### config.mk
export PLATFORM = asap7
export DESIGN_NAME = ad7606_frame_packer
export DESIGN_NICKNAME = d
export VERILOG_FILES = /design/src/rtl/ad7606_frame_packer.sv
export SDC_FILE = /design/constraint.sdc
export NUM_CORES = 1
export LEC_CHECK = 0
export ABC_AREA = 1
export ABC_CLOCK_PERIOD_IN_PS = 335
export BUFFER_PORTS_ARGS = -buffer_cell BUFx2_ASAP7_75t_R
export CORE_MARGIN = 1.2
export CORE_UTILIZATION = 55
export CORNER = BC
export DETAILED_ROUTE_END_ITERATION = 10
export PLACE_DENSITY = 0.76
export SETUP_SLACK_MARGIN = 20.0
export SLEW_MARGIN = 30
export SYNTH_ARGS = -nofsm -noshare
export SYNTH_HDL_FRONTEND = slang
export SYNTH_SLANG_ARGS = --single-unit
export TNS_END_PERCENT = 10
### constraint.sdc
# times in ps, capacitances in fF
create_clock -name clk -period 335 [get_ports clk]
set_clock_uncertainty 5 [all_clocks]
set_input_delay 16.75 -clock clk [delete_from_list [all_inputs] [get_ports clk]]
set_output_delay 16.75 -clock clk [all_outputs]
set_load 3 [all_outputs]
### src/rtl/ad7606_frame_packer.sv
// ad7606_frame_packer
// Captures complete 8-channel AD7606 conversion frames into a two-slot
// ping-pong buffer and streams each one out as a packet:
//   HEADER, sequence number, enabled channel samples (ascending order).
// Frames arriving while both slots are full are dropped and counted.
module ad7606_frame_packer #(
    parameter int DATA_W = 16
) (
    input  logic              clk,
    input  logic              rst,
    input  logic              frame_valid,
    input  logic [DATA_W-1:0] ad_ch1,
    input  logic [DATA_W-1:0] ad_ch2,
    input  logic [DATA_W-1:0] ad_ch3,
    input  logic [DATA_W-1:0] ad_ch4,
    input  logic [DATA_W-1:0] ad_ch5,
    input  logic [DATA_W-1:0] ad_ch6,
    input  logic [DATA_W-1:0] ad_ch7,
    input  logic [DATA_W-1:0] ad_ch8,
    input  logic [7:0]        ch_en,
    output logic [DATA_W-1:0] out_data,
    output logic              out_valid,
    input  logic              out_ready,
    output logic              out_last,
    output logic [15:0]       overflow_cnt,
    output logic              busy
);

    localparam logic [DATA_W-1:0] HEADER = DATA_W'(16'hA55A);

    localparam logic [1:0] S_IDLE = 2'd0;
    localparam logic [1:0] S_HDR  = 2'd1;
    localparam logic [1:0] S_SEQ  = 2'd2;
    localparam logic [1:0] S_CH   = 2'd3;

    // Index of the lowest set bit; only meaningful for a non-zero mask.
    function automatic logic [2:0] lowest_set(input logic [7:0] m);
        logic [2:0] r;
        r = 3'd0;
        for (int i = 7; i >= 0; i--) begin
            if (m[i]) r = 3'(i);
        end
        return r;
    endfunction

    // Counter increment that sticks at all-ones instead of wrapping.
    function automatic logic [15:0] sat_inc16(input logic [15:0] v);
        return (v == 16'hFFFF) ? v : v + 16'd1;
    endfunction

    // Frame storage: two slots, each with samples, mask and sequence number.
    logic [DATA_W-1:0] slot_data [2][8];
    logic [7:0]        slot_en   [2];
    logic [15:0]       slot_seq  [2];

    logic [DATA_W-1:0] samples [8];

    // Control state
    logic [1:0]  state;
    logic [2:0]  ch_idx;
    logic [7:0]  rem_mask;     // enabled channels not yet emitted
    logic [1:0]  occ;
    logic        wr_ptr;
    logic        rd_ptr;
    logic [15:0] seq;

    // Next-state signals
    logic              hs;
    logic              accept;
    logic              drop;
    logic              release_slot;
    logic [7:0]        cur_en;
    logic [1:0]        state_n;
    logic [2:0]        ch_idx_n;
    logic [7:0]        rem_mask_n;
    logic [DATA_W-1:0] data_n;
    logic              valid_n;
    logic              last_n;
    logic [1:0]        occ_n;

    // Gather the channel inputs into an indexable array.
    always_comb begin
        samples[0] = ad_ch1;
        samples[1] = ad_ch2;
        samples[2] = ad_ch3;
        samples[3] = ad_ch4;
        samples[4] = ad_ch5;
        samples[5] = ad_ch6;
        samples[6] = ad_ch7;
        samples[7] = ad_ch8;
    end

    // Packet sequencing, buffer bookkeeping and next output word.
    always_comb begin
        hs           = out_valid && out_ready;
        // Capture decisions use the registered occupancy: a slot freed by
        // this cycle's last-word handshake is not yet available.
        accept       = frame_valid && (occ != 2'd2);
        drop         = frame_valid && (occ == 2'd2);
        cur_en       = slot_en[rd_ptr];
        release_slot = 1'b0;
        state_n      = state;
        ch_idx_n     = ch_idx;
        rem_mask_n   = rem_mask;
        data_n       = out_data;
        valid_n      = out_valid;
        last_n       = out_last;

        case (state)
            S_IDLE: begin
                // A frame written this cycle is already readable next cycle,
                // so the header can go out without waiting for occ to update.
                if ((occ != 2'd0) || accept) begin
                    state_n = S_HDR;
                    data_n  = HEADER;
                    valid_n = 1'b1;
                    last_n  = 1'b0;
                end
            end
            S_HDR: begin
                if (hs) begin
                    state_n = S_SEQ;
                    data_n  = DATA_W'(slot_seq[rd_ptr]);
                    last_n  = (cur_en == 8'd0);
                end
            end
            S_SEQ: begin
                if (hs) begin
                    if (cur_en == 8'd0) begin
                        release_slot = 1'b1;
                    end else begin
                        state_n    = S_CH;
                        ch_idx_n   = lowest_set(cur_en);
                        rem_mask_n = cur_en & ~(8'd1 << ch_idx_n);
                        data_n     = slot_data[rd_ptr][ch_idx_n];
                        last_n     = (rem_mask_n == 8'd0);
                    end
                end
            end
            S_CH: begin
                if (hs) begin
                    if (rem_mask == 8'd0) begin
                        release_slot = 1'b1;
                    end else begin
                        ch_idx_n   = lowest_set(rem_mask);
                        rem_mask_n = rem_mask & ~(8'd1 << ch_idx_n);
                        data_n     = slot_data[rd_ptr][ch_idx_n];
                        last_n     = (rem_mask_n == 8'd0);
                    end
                end
            end
            default: begin
                state_n = S_IDLE;
                valid_n = 1'b0;
                last_n  = 1'b0;
            end
        endcase

        // Finishing a packet: chain straight into the next header when the
        // other slot holds a frame (including one captured this cycle).
        if (release_slot) begin
            if ((occ == 2'd2) || accept) begin
                state_n = S_HDR;
                data_n  = HEADER;
                valid_n = 1'b1;
                last_n  = 1'b0;
            end else begin
                state_n = S_IDLE;
                valid_n = 1'b0;
                last_n  = 1'b0;
            end
        end

        occ_n = occ + {1'b0, accept} - {1'b0, release_slot};
    end

    // Control and output registers.
    always_ff @(posedge clk) begin
        if (rst) begin
            state        <= S_IDLE;
            ch_idx       <= 3'd0;
            rem_mask     <= 8'd0;
            occ          <= 2'd0;
            wr_ptr       <= 1'b0;
            rd_ptr       <= 1'b0;
            seq          <= 16'd0;
            overflow_cnt <= 16'd0;
            out_data     <= '0;
            out_valid    <= 1'b0;
            out_last     <= 1'b0;
            busy         <= 1'b0;
        end else begin
            state     <= state_n;
            ch_idx    <= ch_idx_n;
            rem_mask  <= rem_mask_n;
            occ       <= occ_n;
            out_data  <= data_n;
            out_valid <= valid_n;
            out_last  <= last_n;
            busy      <= valid_n || (occ_n != 2'd0);
            if (frame_valid) seq <= seq + 16'd1;
            if (drop)         overflow_cnt <= sat_inc16(overflow_cnt);
            if (accept)       wr_ptr <= ~wr_ptr;
            if (release_slot) rd_ptr <= ~rd_ptr;
        end
    end

    // Slot payload storage; contents are only read while the slot is occupied.
    always_ff @(posedge clk) begin
        if (accept) begin
            for (int k = 0; k < 8; k++) begin
                slot_data[wr_ptr][k] <= samples[k];
            end
            slot_en[wr_ptr]  <= ch_en;
            slot_seq[wr_ptr] <= seq;
        end
    end

endmodule

==> impl_metrics.ini, run 1 <==
[cells_and_area]
nets = 3275
area_delta_synth_final_pct = 28.7
final_common_cell = BUFx2
diodes = 0
layout_common_cells = BUFx2 (951), AO21x1 (503), NOR2x1 (376)
instances_no_fill = 3313
drive_gt1_share_pct = 43.1
fillers = 2245

[placed_design]
place.gp.congestion = 0.632
portBuffers = 174
dp_hpwl_um = 4800
dp_cells = 2492

[logic_synthesis]
syn_inst = 2243
yosys_warnings = 1
synth.distinct_cells = 34
synth_area_um2 = 279
synth.avg_cell_area_um2 = 0.124
synth-seq-cells = 369
synth.net_count = 2383
seq_area_frac_synth_pct = 38.5

[sta]
setup_violations = 0
rsz0062_at_grt = yes
min_period_ps = 334
max_slew_margin_pct = 27.8
fin_crit_sh_pct = 99.6
hold-worst-slack_ps = 1.02
worst_pin_slew_ps = 231
hold_viol = 0
fmax_ghz = 3.00
report.final.slew_viol_count = 0

[floorplanning]
die_w_um = 24.9
initial_core_util_pct = 56.1
num_io_pins = 175
coreArea_um2 = 497
rows = 82
die_area_um2 = 622
die_y_um = 24.9

[power_and_ir_drop]
p_leak_nw = 221
powerDensity_nw_per_um2 = 20800
vdd_drop_max_mv = 7.67

[critical_path]
reg2regPathDepth = 11
critPathArrivalTime_ps = 383
critPathRequiredTime_ps = 385
cp_slowest_cell = DFFHQNx3
worstPathCellList = BUFx6f -> INVx4 -> BUFx16f -> AO21x1 -> AO21x1 -> AO21x1 -> AO21x1 -> AND2x2 -> AOI21x1 -> NOR2x1 -> AOI21x1
cp_slowest_stage_delay_ps = 53
path_class = reg -> reg
critPathMostFrequentCell = AO21x1
end_kind = flop
reg2reg_slack_ps = 1
path_max_fanout = 74
startpoint_type = flop

[global_routing]
grt_pass1_vias = 20993
grt_pass1_wl_um = 11200
grt_max_degree = 76
grtUsageTotal_pct = 13.9
overflow = 0

[clock_network]
cts_buffer_depth = 3
ctsHtreeMaxLevel = 1
cts_tree = built
cts.clk_slew.worst_paths_ps = 20
cts_sinks = 369
clk_latency_ps = 73
cts-root-buf = BUFx8
numCtsBuffers = 20

[min_path]
hp-class = in -> reg
whs_path_depth = 6

[outcome]
status = complete, no violations

[routing]
vias = 24414
drc = 0
wl_per_cell_um = 2.38
totalWireLength_um = 7900
drt_iter0_drc = 511
viasPerCell = 7.37
first_pass_iters = 7
antenna_left = 0

[job]
cap_violations = 0
==> Yosys cell counts <==
| master | number | area, µm² |
|---|---|---|
| AO21x1 | 503 | 44.0 |
| NOR2x1 | 376 | 32.9 |
| DFFHQNx1 | 369 | 108 |
| AND2x2 | 162 | 14.2 |
| AOI21x1 | 159 | 18.5 |
| BUFx2 | 139 | 10.1 |
| INVx1 | 123 | 5.38 |
| OA21x2 | 77 | 7.86 |
| NAND2x1 | 74 | 6.47 |
| OAI21x1 | 69 | 8.05 |
| AND3x1 | 27 | 2.36 |
| AOI22x1 | 19 | 2.77 |
| OR2x2 | 18 | 1.57 |
| NAND3x1 | 15 | 2.41 |
| AO22x1 | 11 | 1.44 |
| NOR3x1 | 11 | 1.76 |
| OA22x2 | 10 | 1.46 |
| AO221x1 | 9 | 1.31 |
| OA211x2 | 9 | 1.05 |
| AND4x1 | 8 | 0.816 |
| OAI22x1 | 8 | 1.17 |
| BUFx3 | 6 | 0.525 |
| NAND2x2 | 6 | 0.875 |
| AOI221x1 | 5 | 1.02 |
| BUFx6f | 5 | 0.729 |
| AND5x1 | 4 | 0.467 |
| AO32x1 | 4 | 0.467 |
| NOR2x2 | 4 | 0.583 |
| INVx2 | 3 | 0.175 |
| OR4x1 | 3 | 0.306 |
| XOR2x2 | 3 | 0.481 |
| INVx3 | 2 | 0.146 |
| BUFx4f | 1 | 0.117 |
| INVx4 | 1 | 0.0875 |
==> state kept, by name, indices dropped and copies added (netlist names), 2 cells and up, named ones only <==
| signal | cells |
|---|---|
| occ | 2 |
| rem_mask | 7 |
| slot_seq | 32 |
| seq | 16 |
| out_data | 16 |
| slot_data | 256 |
| state | 2 |
| slot_en | 16 |
| overflow_cnt | 16 |
==> area by class of cell <==
cell class	instances	area (µm²)	share of cell area [%]
inverters	129	5.79	1.61
flip-flops and latches	369	108	30.0
well taps	164	4.78	1.33
repair buffers	1021	77.5	21.6
clock buffers	27	7.28	2.03
multi-input cells	1594	155	43.1
clock inverters	9	1.52	0.422
==> where the power goes <==
part / total [mW] / internal (mW) / switching (mW)
logic: 3.68 / 1.70 / 1.98
clock network: 1.27 / 0.631 / 0.637
registers: 2.53 / 2.23 / 0.292
==> repair_timing <==
item / in CTS / in global routing
pin swaps: 0 / 10
cloned: 0 / 1
endpoints found under the setup margin: 19 / 18
gates resized for setup: 0 / 19
setup buffers: 6 / 3
endpoints found under the hold margin: 297 / 127
hold buffers: 510 / 265
==> through the flow <==
| step | cell area [µm²] | power [mW] | TNS [ps] | setup slack [ps] | util [%] |
|---|---|---|---|---|---|
| 2_1_floorplan | 279 | 5.35 | 0 | 37.7 | - |
| 3_3_place_gp | 292 | 5.80 | 0 | 3.22 | 58.7 |
| 3_5_place_dp | 292 | 5.82 | -24.1 | -4.18 | 58.7 |
| 4_1_cts | 339 | 7.25 | 0 | 22.4 | 68.1 |
| 5_1_grt | 359 | 7.64 | 0 | 7.89 | 72.2 |
| 6_report | 359 | 7.48 | 0 | 1.39 | 72.2 |
==> worst paths after layout <==
path                                    endpoint             start
worst min-delay path               slot_en[0][1]          ch_en[1]
worst min register to register  overflow_cnt[15]  overflow_cnt[15]
worst max register to register       out_data[8]              flop
worst max-delay path                 out_data[8]              flop
==> cell families (layout without fill, tap and decap cells) <==
logic type	after synthesis	in the layout	share of synthesized area (%)
XOR/XNOR	3	3	0.172
AO/OA/AOI/OAI	883	883	31.9
AND/OR/NAND/NOR	708	708	23.2
buffers and inverters	280	1186	6.19
flip-flops	369	369	38.5
==> routing by layer <==
metal	routed length (µm)	part of all wire (%)	vias up	track usage (%)
M1	-	-	9308	-
M2	2680	34	13112	32.2
M3	4060	51	1788	29.4
M4	895	11	206	2.81
M5	268	3.4	0	2.88
M6	0	0	0	0
M7	0	0	-	0
==> critical path: cells and delay by family, from the launching register on <==
family	cells	cell delay, ps
compound gates	6	117
buf+inv	3	42
flops	1	53
simple gates	2	27
(Power assumes the default switching activity.)
==> run 2, diff against run 1 <==
Settings changed: PLACE_DENSITY 0.76 to default, PLACE_DENSITY_LB_ADDON from default to 0.12, SLEW_MARGIN 30 to 20.
==> impl_metrics.ini, run 2 (synthesis results as in run 1) <==
[outcome]
status = finished, violations left
violations = setup timing

[routing]
viasPerCell = 7.29
vias = 24114
totalWireLength_um = 7750
drc = 0
wl_per_cell_um = 2.34
drt_iter0_drc = 477
antenna_left = 0
first_pass_iters = 4

[floorplanning]
initial_core_util_pct = 56.1
die_area_um2 = 622
rows = 82
num_io_pins = 175
coreArea_um2 = 497
die_w_um = 24.9
die_y_um = 24.9

[cells_and_area]
drive_gt1_share_pct = 43.0
layout_common_cells = BUFx2 (947), AO21x1 (502), NOR2x1 (376)
area_delta_synth_final_pct = 28.4
reg_top3 = slot_data x256, slot_seq x32
largest_reg_flops = 256
postLayoutCoreUtil_pct = 72.1
final_common_cell = BUFx2
nets = 3275
diodes = 0
regMostFlops = slot_data

[global_routing]
grt_pass1_vias = 20369
overflow = 0
grt_max_degree = 75
grt_pass1_wl_um = 10900
grtUsageTotal_pct = 13.5

[clock_network]
cts-root-buf = BUFx8
cts.clk_slew.worst_paths_ps = 17
cts_buffer_depth = 3
cts_sinks = 369
numCtsBuffers = 20
ctsHtreeMaxLevel = 1
cts_tree = built
clk_latency_ps = 76

[sta]
setup_violations = 1
fmax_ghz = 2.97
rsz0062_at_grt = yes
hold_viol = 0
worst_pin_slew_ps = 205
worst_slack_ps = -1.34
fin_crit_sh_pct = 100
min_period_ps = 336
report.final.slew_viol_count = 0
max_slew_margin_pct = 35.9

[min_path]
hp-class = in -> reg
whs_path_depth = 6

[placed_design]
dp_slack_ps = 6.90
portBuffers = 174
dp_hpwl_um = 4800
place.gp.congestion = 0.622

[critical_path]
startpoint_type = flop
critPathArrivalTime_ps = 389
path_class = reg -> reg
reg2reg_slack_ps = -1
end_kind = flop
path_max_fanout = 58
reg2regPathDepth = 12
critPathRequiredTime_ps = 388

[power_and_ir_drop]
p_leak_nw = 220
vdd_drop_max_mv = 11.1
powerDensity_nw_per_um2 = 20800
fin_total_pwr_mw = 7.46

[job]
cap_violations = 0
run 2: metal layers:
layer | vias to the layer above | wire length, µm | track usage (%)
M1 | 9305 | - | -
M6 | 0 | 0 | 0
M5 | 0 | 244 | 2.10
M4 | 187 | 785 | 2.70
M2 | 13024 | 2830 | 32.7
M7 | - | 0 | 0
M3 | 1598 | 3890 | 28.0
run 2: power by group:
group          internal (mW)  total, mW  switching [mW]
sequential              2.24       2.53           0.289
clock                  0.641       1.23           0.593
combinational           1.72       3.70            1.99
total                   4.59       7.46            2.87
run 2: worst paths after layout:
kind                                          to              from
worst max-delay path                 out_data[9]              flop
worst min-delay path                 out_data[9]         out_ready
worst max register to register       out_data[9]              flop
worst min register to register  overflow_cnt[15]  overflow_cnt[15]
run 2: repair_timing:
action	in CTS	in global routing
endpoints found under the hold margin	293	135
setup buffers	3	14
pin swaps	1	5
setup endpoints to repair	18	19
cloned	0	1
hold buffers	506	263
resized for setup	3	21
run 2: critical path, stage by stage (launching register included):
cell and delay [ps]:
DFFHQNx3 60, BUFx12f 22, BUFx10 21, AND2x4 42, AOI21x1 11, INVx2 14, AO21x1 18, AO21x1 18
NAND3x1 12, AOI21x1 11, OAI21x1 12, OAI21x1 8, AOI21x1 10
run 2: per-stage QoR:
step / instance area [µm²] / instances / hold WS, ps / setup TNS [ps]
floorplan: 279 / 2243 / 15.3 / 0
global placement: 292 / 2490 / 28.3 / 0
detailed placement: 292 / 2490 / 28.4 / 0
CTS: 337 / 3032 / -46.1 / 0
global route: 359 / 3310 / 0.519 / 0
finish: 359 / 3310 / 2.12 / -1.34
run 2: area by class of cell:
cell class	count	area [µm²]
Timing Repair Buffer	1021	77.3
Clock buffer	31	7.73
Clock inverter	2	0.394
Inverter	129	5.85
Sequential cell	369	108
Multi-Input combinational cell	1594	155
Fill cell	2351	139
Tap cell	164	4.78
